`config.mk`:
```
export PLATFORM = ihp-sg13g2
export DESIGN_NAME = status_led_arbiter
export DESIGN_NICKNAME = d
export VERILOG_FILES = /design/src/rtl/status_led_arbiter.sv
export SDC_FILE = /design/constraint.sdc
export NUM_CORES = 1
export LEC_CHECK = 0
export BUFFER_PORTS_ARGS = -buffer_cell sg13g2_buf_2
export CAP_MARGIN = 20
export CORE_MARGIN = 25
export CORE_UTILIZATION = 50
export DETAILED_ROUTE_END_ITERATION = 12
export PLACE_DENSITY = 0.72
export RECOVER_POWER = 25
export SLEW_MARGIN = 20
export SYNTH_ARGS = -nofsm -noshare
export SYNTH_HDL_FRONTEND = slang
export SYNTH_SLANG_ARGS = --single-unit
export TNS_END_PERCENT = 50
```
`constraint.sdc`:
```
create_clock -name clk -period 1.2 [get_ports clk]
set_clock_uncertainty 0.05 [all_clocks]
set_input_delay 0.06 -clock clk [delete_from_list [all_inputs] [get_ports clk]]
set_output_delay 0.06 -clock clk [all_outputs]
set_load 0.005 [all_outputs]
```
`src/rtl/status_led_arbiter.sv`:
```
// ============================================================================
// status_led_arbiter : front-panel LED arbiter, error blink > activity > heartbeat
// Revision: 1.0
// ============================================================================
`default_nettype none

module status_led_arbiter #(
    parameter int TICK_DIV  = 2500000,
    parameter int ON_TICKS  = 10,
    parameter int OFF_TICKS = 10,
    parameter int GAP_TICKS = 40,
    parameter int ACT_TICKS = 5
) (
    input  logic       clk,
    input  logic       rst_n,
    input  logic [1:0] hb_leds,
    input  logic       act_pulse,
    input  logic       err_req,
    input  logic [3:0] err_code,
    output logic       err_busy,
    output logic [1:0] leds
);

    localparam int PW     = $clog2(TICK_DIV) + 1;
    localparam int AW     = $clog2(ACT_TICKS) + 1;
    localparam int PH_MAX = (ON_TICKS > OFF_TICKS)
                          ? ((ON_TICKS  > GAP_TICKS) ? ON_TICKS  : GAP_TICKS)
                          : ((OFF_TICKS > GAP_TICKS) ? OFF_TICKS : GAP_TICKS);
    localparam int FW     = $clog2(PH_MAX) + 1;

    localparam logic [PW-1:0] C_TICK_LAST = PW'(TICK_DIV - 1);
    localparam logic [FW-1:0] C_ON        = FW'(ON_TICKS);
    localparam logic [FW-1:0] C_OFF       = FW'(OFF_TICKS);
    localparam logic [FW-1:0] C_GAP       = FW'(GAP_TICKS);
    localparam logic [AW-1:0] C_ACT       = AW'(ACT_TICKS);

    typedef enum logic [1:0] {
        ST_IDLE = 2'd0,
        ST_ON   = 2'd1,
        ST_OFF  = 2'd2,
        ST_GAP  = 2'd3
    } state_t;

    state_t          state_q,  state_d;
    logic [PW-1:0]   presc_q,  presc_d;
    logic [AW-1:0]   act_q,    act_d;
    logic [FW-1:0]   phase_q,  phase_d;
    logic [3:0]      blinks_q, blinks_d;
    logic [1:0]      leds_q,   leds_d;

    logic            w_tick;
    logic            w_start;
    logic            w_phase_last;

    assign w_tick       = (presc_q == C_TICK_LAST);
    assign w_start      = err_req && (err_code != 4'd0);
    // <=1 rather than ==1 so a stray zero count can never park the FSM
    assign w_phase_last = w_tick && (phase_q <= FW'(1));

    always_comb begin
        state_d  = state_q;
        phase_d  = phase_q;
        blinks_d = blinks_q;
        presc_d  = w_tick ? '0 : presc_q + PW'(1);

        if (act_pulse) begin
            act_d = C_ACT;
        end else if (w_tick && (act_q != '0)) begin
            act_d = act_q - AW'(1);
        end else begin
            act_d = act_q;
        end

        if (w_tick && (phase_q != '0)) begin
            phase_d = phase_q - FW'(1);
        end

        case (state_q)
            ST_IDLE: begin
                if (w_start) begin
                    state_d  = ST_ON;
                    phase_d  = C_ON;
                    blinks_d = err_code;
                    presc_d  = '0;
                end
            end
            ST_ON: begin
                if (w_phase_last) begin
                    state_d = ST_OFF;
                    phase_d = C_OFF;
                end
            end
            ST_OFF: begin
                if (w_phase_last) begin
                    if (blinks_q > 4'd1) begin
                        state_d  = ST_ON;
                        phase_d  = C_ON;
                        blinks_d = blinks_q - 4'd1;
                    end else begin
                        state_d = ST_GAP;
                        phase_d = C_GAP;
                    end
                end
            end
            ST_GAP: begin
                // Repeat starts on a tick boundary already, so the prescaler runs on
                if (w_phase_last) begin
                    if (w_start) begin
                        state_d  = ST_ON;
                        phase_d  = C_ON;
                        blinks_d = err_code;
                    end else begin
                        state_d = ST_IDLE;
                        phase_d = '0;
                    end
                end
            end
            default: begin
                state_d = ST_IDLE;
                phase_d = '0;
            end
        endcase

        case (state_q)
            ST_ON:          leds_d = 2'b11;
            ST_OFF, ST_GAP: leds_d = 2'b00;
            default:        leds_d = (act_q != '0) ? 2'b01 : hb_leds;
        endcase
    end

    always_ff @(posedge clk or negedge rst_n) begin
        if (!rst_n) begin
            state_q  <= ST_IDLE;
            presc_q  <= '0;
            act_q    <= '0;
            phase_q  <= '0;
            blinks_q <= '0;
            leds_q   <= 2'b00;
        end else begin
            state_q  <= state_d;
            presc_q  <= presc_d;
            act_q    <= act_d;
            phase_q  <= phase_d;
            blinks_q <= blinks_d;
            leds_q   <= leds_d;
        end
    end

    assign err_busy = (state_q != ST_IDLE);
    assign leds     = leds_q;

endmodule

`default_nettype wire

```
==> qor.csv, run 1 <==
metric,value,unit
run status,"complete, but fails checks",
violated checks,negative setup slack,
leakage power total,175,nW
stage delay of the slowest cell on the critical path,220,ps
CTS Buf Count,9,
global-route wire length before repair,11600,µm
DRC Markers,0,
portion of the post-synthesis area used by sequential elements,52.9,%
crit-path leading delay family,simple AND/OR/NAND/NOR gates,
Syn Inst Count,224,
Starting DRT DRC Count,103,
Net Sw Frac,17.6,%
syn nets,234,
share of cells above drive strength 1,16.3,%
total setup violations reported at the end of the flow,29,
PD cells,630,nW/µm²
average via count per standard cell,5.70,
Metal2 wire length,4060,µm
number of maximum-capacitance violations,0,
total number of placement rows,22,
hold violation count in the final report,0,
first element of the critical path,presc_q[12],
setup slack after layout,-131,ps
count of yosys warnings during synthesis,1,
number of buffers added on ports,12,
slew margin rel.,91.1,%
worst hold path class,in2reg,
fill cell total of the finished layout,375,
Seq pwr share,69.1,%
hold-critical path endpoint,blinks_q[2],
placed cell count,298,
Synth-to-Final Area Change,24.8,%
Routability Congestion,0.452,
DRT antenna net count,0,
Synth area leader,dfrbpq_1,
Antenna Cells,0,
Clock Root Buffer,buf_4,
Slew @ Worst Pin,222,ps
Int Pwr,0.00252,W
setup repair after global routing missed its margin,yes,
"Critical Path, Cell by Cell","or4_1, nor4_2, and4_1, a21o_1, buf_2, o21ai_1, a22oi_1",
global-route usage over all layers,5.24,%
Critical path buffers and inverters,1,
non-filler instance count after layout,325,
kind of start point of the critical path,register,
min Tclk post-route,1330,ps
clock slew at the register clock pins of the worst setup and hold paths,50,ps
register bit total from synthesis,42,
H-tree depth,3,
core outline area,7260,µm²
total standard cell area after synthesis,3890,µm²
Pins Over Slew Limit,0,
chip height,138,µm
routed vias,1853,
final critical-path share of the clock period,111,%
proportion of power drawn by the clock network,20.0,%
total congestion overflow,0,
mean cell area of the mapped netlist,17.4,µm²
Gate power share,10.9,%
WL/cell,21.5,µm
minimum setup slack after placement,-155,ps
count of cells along the worst register-to-register path,7,
DR pass1 iterations,4,
number of max-fanout violations in the final report,0,
startpoint of the worst hold path,err_code[2],
n_taps,0,
maximum clock insertion buffer count,2,
P_sw,0.000538,W
Crit Path Max Fanout,3,
slack of the worst reg-to-reg path,-130,ps
Final Hold Slack,23.3,ps
type of element capturing the critical path,register,
cell with the largest stage delay on the worst path,or4_1,
capturing point of the worst reg2reg path,blinks_q[2],
insertion delay to the later sink of the worst-skew pair,230,ps
number of nets in the final layout,331,
VDD IR-drop max,9.20,mV
detailed-routed wire length on Metal4,152,µm
total wire length after detailed routing,6980,µm
die width,138,µm
source of the worst register-to-register timing path,presc_q[12],
required time at the endpoint of the critical path,1250,ps
top cells by area in the synthesized netlist,"dfrbpq_1, nor2_1, xnor2_1",
effective utilization at floorplan,53.5,%
classification of the worst setup path,reg2reg,
clock tree from TritonCTS,done,
fraction of post-synthesis cell area in the top cell type by area,52.9,%
Ports,13,
pin count of the biggest net entering global routing,9,
number of sinks handled by clock tree synthesis,42,
initial antenna violation count,0,
vias in the first global route,1902,
total Metal3 wirelength after detailed routing,2770,µm
arrival time worst endpoint,1380,ps
top achievable clock speed,751,MHz
number of different library cells in the post-synthesis netlist,29,
Total Negative Setup Slacks,-2210,ps
area enclosed by the die boundary,19100,µm²
detailed placement HPWL,5070,µm
worst hold path cell count,3,
worst min-delay path: cells and delay by family:
kind | cells | cell delay, ps
buffers and inverters | 1 | 60
AO/OA/AOI/OAI | 2 | 140
cells in the final DEF, fill, tap and decap left out, types with 2 or more instances in the layout:
cell / n
xor2_1: 11
nand4_1: 6
or3_1: 3
and2_1: 5
or2_1: 6
xnor2_1: 13
nand3_1: 10
nor2_2: 3
nor4_1: 4
inv_1: 13
and4_1: 3
a21o_1: 2
nor4_2: 5
buf_2: 20
dfrbpq_1: 39
dfrbpq_2: 3
nand2b_1: 9
buf_1: 63
nor3_2: 4
nand3b_1: 2
dlygate4sd3_1: 6
a21oi_1: 8
nand2_2: 3
o21ai_1: 11
a21oi_2: 4
nand2_1: 19
mux2_1: 3
nor2_1: 29
buf_4: 11
or4_1: 2
power groups by stage:
stage,Sequential [W],Combinational (W),Clock [W]
final,0.00211,0.000334,0.000610
after global routing,0.00212,0.000376,0.000689
after detailed placement,0.00213,0.000305,0
after floorplan,0.00215,0.000144,0
after global placement,0.00213,0.000298,0
after CTS,0.00211,0.000334,0.000633
Yosys cell counts:
cell and instances:
dfrbpq_1 42, nor2_1 32, nand2_1 22, xnor2_1 13, a21oi_1 12, o21ai_1 11, xor2_1 11, nand3_1 10
nand2b_1 9, inv_1 7, nand4_1 6, nor4_1 6, or2_1 6, and2_1 5, buf_1 4, and4_1 3
mux2_1 3, nor3_2 3, nor4_2 3, or3_1 3, a21o_1 2, nand3b_1 2, nor3_1 2, or4_1 2
a221oi_1 1, a22oi_1 1, and3_1 1, buf_4 1, nor2b_1 1
final cells by class:
type	instances	area (µm²)	share of cell area, %
sequential	42	2060	42.5
clock inverter	6	32.7	0.673
inverter	7	38.1	0.786
timing repair buffer	91	766	15.8
multi-input combinational	170	1820	37.5
clock buffer	9	131	2.69
cell families after synthesis:
logic type | synth area share [%]
AOI/OAI and AO/OA | 6.68
muxes | 1.40
buffers and inverters | 2.10
and+or+nand+nor | 27.9
DFF | 52.9
xor gates and xnor gates | 8.96
state kept, by name, indices dropped and copies added, names as in the netlist:
register	count
presc_q	23
phase_q	7
act_q	4
blinks_q	4
leds	2
state_q	2
routing by layer:
metal | vias to the layer above | share of wire, % | GRT usage (%)
Metal5 | - | 0 | 0
Metal4 | 0 | 2.2 | 0
Metal3 | 28 | 40 | 7.21
Metal2 | 825 | 58 | 14.6
Metal1 | 1000 | - | -
what timing repair did:
action                                  in CTS  in global routing
hold buffers                                 6                  0
resized for setup                           13                  8
setup buffers                                5                  1
pin swaps                                   18                  5
endpoints found under the setup margin      32                 33
gates cloned                                 0                  0
hold endpoints to repair                    10                  0
per-stage QoR:
step	total power [W]	instance area, µm²	util, %
finish	0.00305	4850	66.8
global placement	0.00243	4470	61.5
floorplan	0.00229	3890	-
CTS	0.00308	4810	66.3
detailed placement	0.00244	4470	61.5
global route	0.00319	4850	66.8
how the worst max path moves through the flow:
stage	slack, ps	depth (start not counted)	endpoint
final	-130	7	blinks_q[2]
after global routing	-230	7	blinks_q[2]
after CTS	-140	7	blinks_q[2]
after detailed placement	-160	7	blinks_q[2]
after global placement	-110	8	act_q[1]
after floorplan	-100	7	act_q[2]
Power figures use the tool's default switching activity.
==> run 2: changes to the inputs <==
CORE_MARGIN = default   (was 25)
SKIP_CTS_REPAIR_TIMING = 1   (was default)
==> run 2 against run 1 <==
The flow finishes with violations (negative hold slack, negative setup slack). Non-clock buffer count shrank 1. Final area shrank 0.30%. Power shrank 0.63%. Sequential power is essentially flat. Wire length shrank 6.7%. Largest cell class unchanged. Largest power group unchanged. Highest routed layer unchanged.
==> qor.csv, run 2 (synthesis results as in run 1) <==
metric,value,unit,change
worst hold path cell count,3,,unchanged
PD cells,628,nW/µm²,-0.34%
die width,123,µm,-11%
insertion delay to the later sink of the worst-skew pair,230,ps,about the same
global-route wire length before repair,10700,µm,-7.7%
total wire length after detailed routing,6520,µm,-6.7%
effective utilization at floorplan,53.2,%,-0.29 points
chip height,123,µm,-11%
total congestion overflow,0,,unchanged
leakage power total,179,nW,+2.6%
H-tree depth,3,,unchanged
"leading cell type in the layout, fill and taps excluded",buf_1,,
pin count of the biggest net entering global routing,9,,unchanged
"top library cells by usage in the layout, fill and taps aside","buf_1, dfrbpq_1, nor2_1, buf_2, nand2_1",,
worst hold path class,in2reg,,
top achievable clock speed,722,MHz,-3.8%
total setup violations reported at the end of the flow,29,,unchanged
detailed placement HPWL,4850,µm,-4.3%
Metal2 wire length,3590,µm,-12%
number of buffers added on ports,12,,unchanged
total Metal3 wirelength after detailed routing,2800,µm,+1.4%
vias in the first global route,1943,,+2.2%
Crit Path Max Fanout,7,,+4
average via count per standard cell,5.68,,-0.45%
WL/cell,20.1,µm,-6.4%
violated checks,"negative hold slack, negative setup slack",,
setup slack after layout,-184,ps,-53.0 ps
VDD IR-drop max,4.73,mV,-49%
DRC Markers,0,,unchanged
hold violation count in the final report,1,,+1
required time at the endpoint of the critical path,1250,ps,about the same
Seq. cell area,2060,µm²,about the same
DR pass1 iterations,4,,unchanged
detailed-routed wire length on Metal4,126,µm,-17%
run status,"complete, but fails checks",,
largest registers,"presc_q (23), phase_q (7)",,
Ports,13,,unchanged
type of element capturing the critical path,register,,
number of maximum-capacitance violations,0,,unchanged
n_taps,0,,unchanged
non-filler instance count after layout,324,,-0.31%
largest register by flop count,presc_q,,
number of sinks handled by clock tree synthesis,42,,unchanged
number of nets in the final layout,330,,-0.30%
kind of start point of the critical path,register,,
total number of placement rows,22,,unchanged
clock slew at the register clock pins of the worst setup and hold paths,40,ps,about the same
min Tclk post-route,1380,ps,+53.0 ps
clock tree from TritonCTS,done,,
initial antenna violation count,0,,unchanged
Slew @ Worst Pin,240,ps,+18.3 ps
final critical-path share of the clock period,115,%,+4.4 points
fill cell total of the finished layout,372,,-0.80%
area enclosed by the die boundary,15200,µm²,-21%
share of cells above drive strength 1,16.0,%,-0.26 points
Synth-to-Final Area Change,24.4,%,
area of the multi-input gates,1800,µm²,-1.0%
number of max-fanout violations in the final report,0,,unchanged
maximum clock insertion buffer count,2,,unchanged
core outline area,7300,µm²,+0.55%
"flip-flop count of the largest register, all copies and words added",23,,unchanged
routed vias,1839,,-0.76%
CTS Buf Count,9,,unchanged
Starting DRT DRC Count,84,,-18%
DRT antenna net count,0,,unchanged
global-route usage over all layers,6.11,%,+0.87 points
Final Hold Slack,-1.80,ps,-25.1 ps
arrival time worst endpoint,1440,ps,+60 ps
Total Negative Setup Slacks,-2540,ps,-338 ps
placed cell count,299,,+0.34%
Antenna Cells,0,,unchanged
setup repair after global routing missed its margin,yes,,
slew margin rel.,90.4,%,-0.73 points
count of cells along the worst register-to-register path,7,,unchanged
Routability Congestion,0.476,,+5.2%
Clock Root Buffer,buf_4,,
Pins Over Slew Limit,0,,unchanged
classification of the worst setup path,reg2reg,,
[run 2: cell types whose count changed in the layout (fill, tap and decap cells not counted), sizes merged]
cell         previous run  this run
dlygate4sd3             6         5
[run 2: path summary, 6_finish.rpt]
kind,start,endpoint,slack [ps]
max,presc_q[12],phase_q[2],-180
min,err_code[2],blinks_q[2],-2
max reg2reg,presc_q[12],phase_q[2],-180
min reg2reg,phase_q[6],phase_q[6],240
max in group asynchronous,rst_n,leds[0],540
min in group asynchronous,rst_n,presc_q[4],110
[run 2: area by class of cell]
cell class	instances	area share, %
clock inverters	6	0.675
inverters	7	0.788
multi-input cells	170	37.3
clock buffers	9	2.70
flip-flops and latches	42	42.7
repair buffers	90	15.9
[run 2: per-stage QoR]
stage	setup slack, ps	cell area (µm²)	total power (W)	util (%)
after floorplan	-103	3890	0.00229	-
after global routing	-242	4840	0.00317	66.2
after global placement	-93.4	4510	0.00242	61.7
after detailed placement	-159	4510	0.00244	61.7
final	-184	4840	0.00303	66.2
after CTS	-179	4670	0.00304	63.9
[run 2: routing by layer]
| metal | up-vias | global-route usage (%) | share of wire, % |
|---|---|---|---|
| Metal1 | 1003 | - | - |
| Metal2 | 813 | 15.3 | 55 |
| Metal3 | 23 | 9.68 | 43 |
| Metal5 | - | 0 | 0 |
| Metal4 | 0 | 0.153 | 1.9 |
[run 2: where the power goes]
group | total (W) | switching [W] | internal, W
Sequential | 0.00211 | 0.0000591 | 0.00205
Clock | 0.000603 | 0.000313 | 0.000290
Combinational | 0.000317 | 0.000158 | 0.000160
[run 2: worst max-delay path: stages (launching register included)]
cell	delay [ps]
dfrbpq_1	180
or4_1	220
nor4_2	120
nand4_1	200
buf_4	140
or2_1	120
or3_1	150
a21oi_2	80
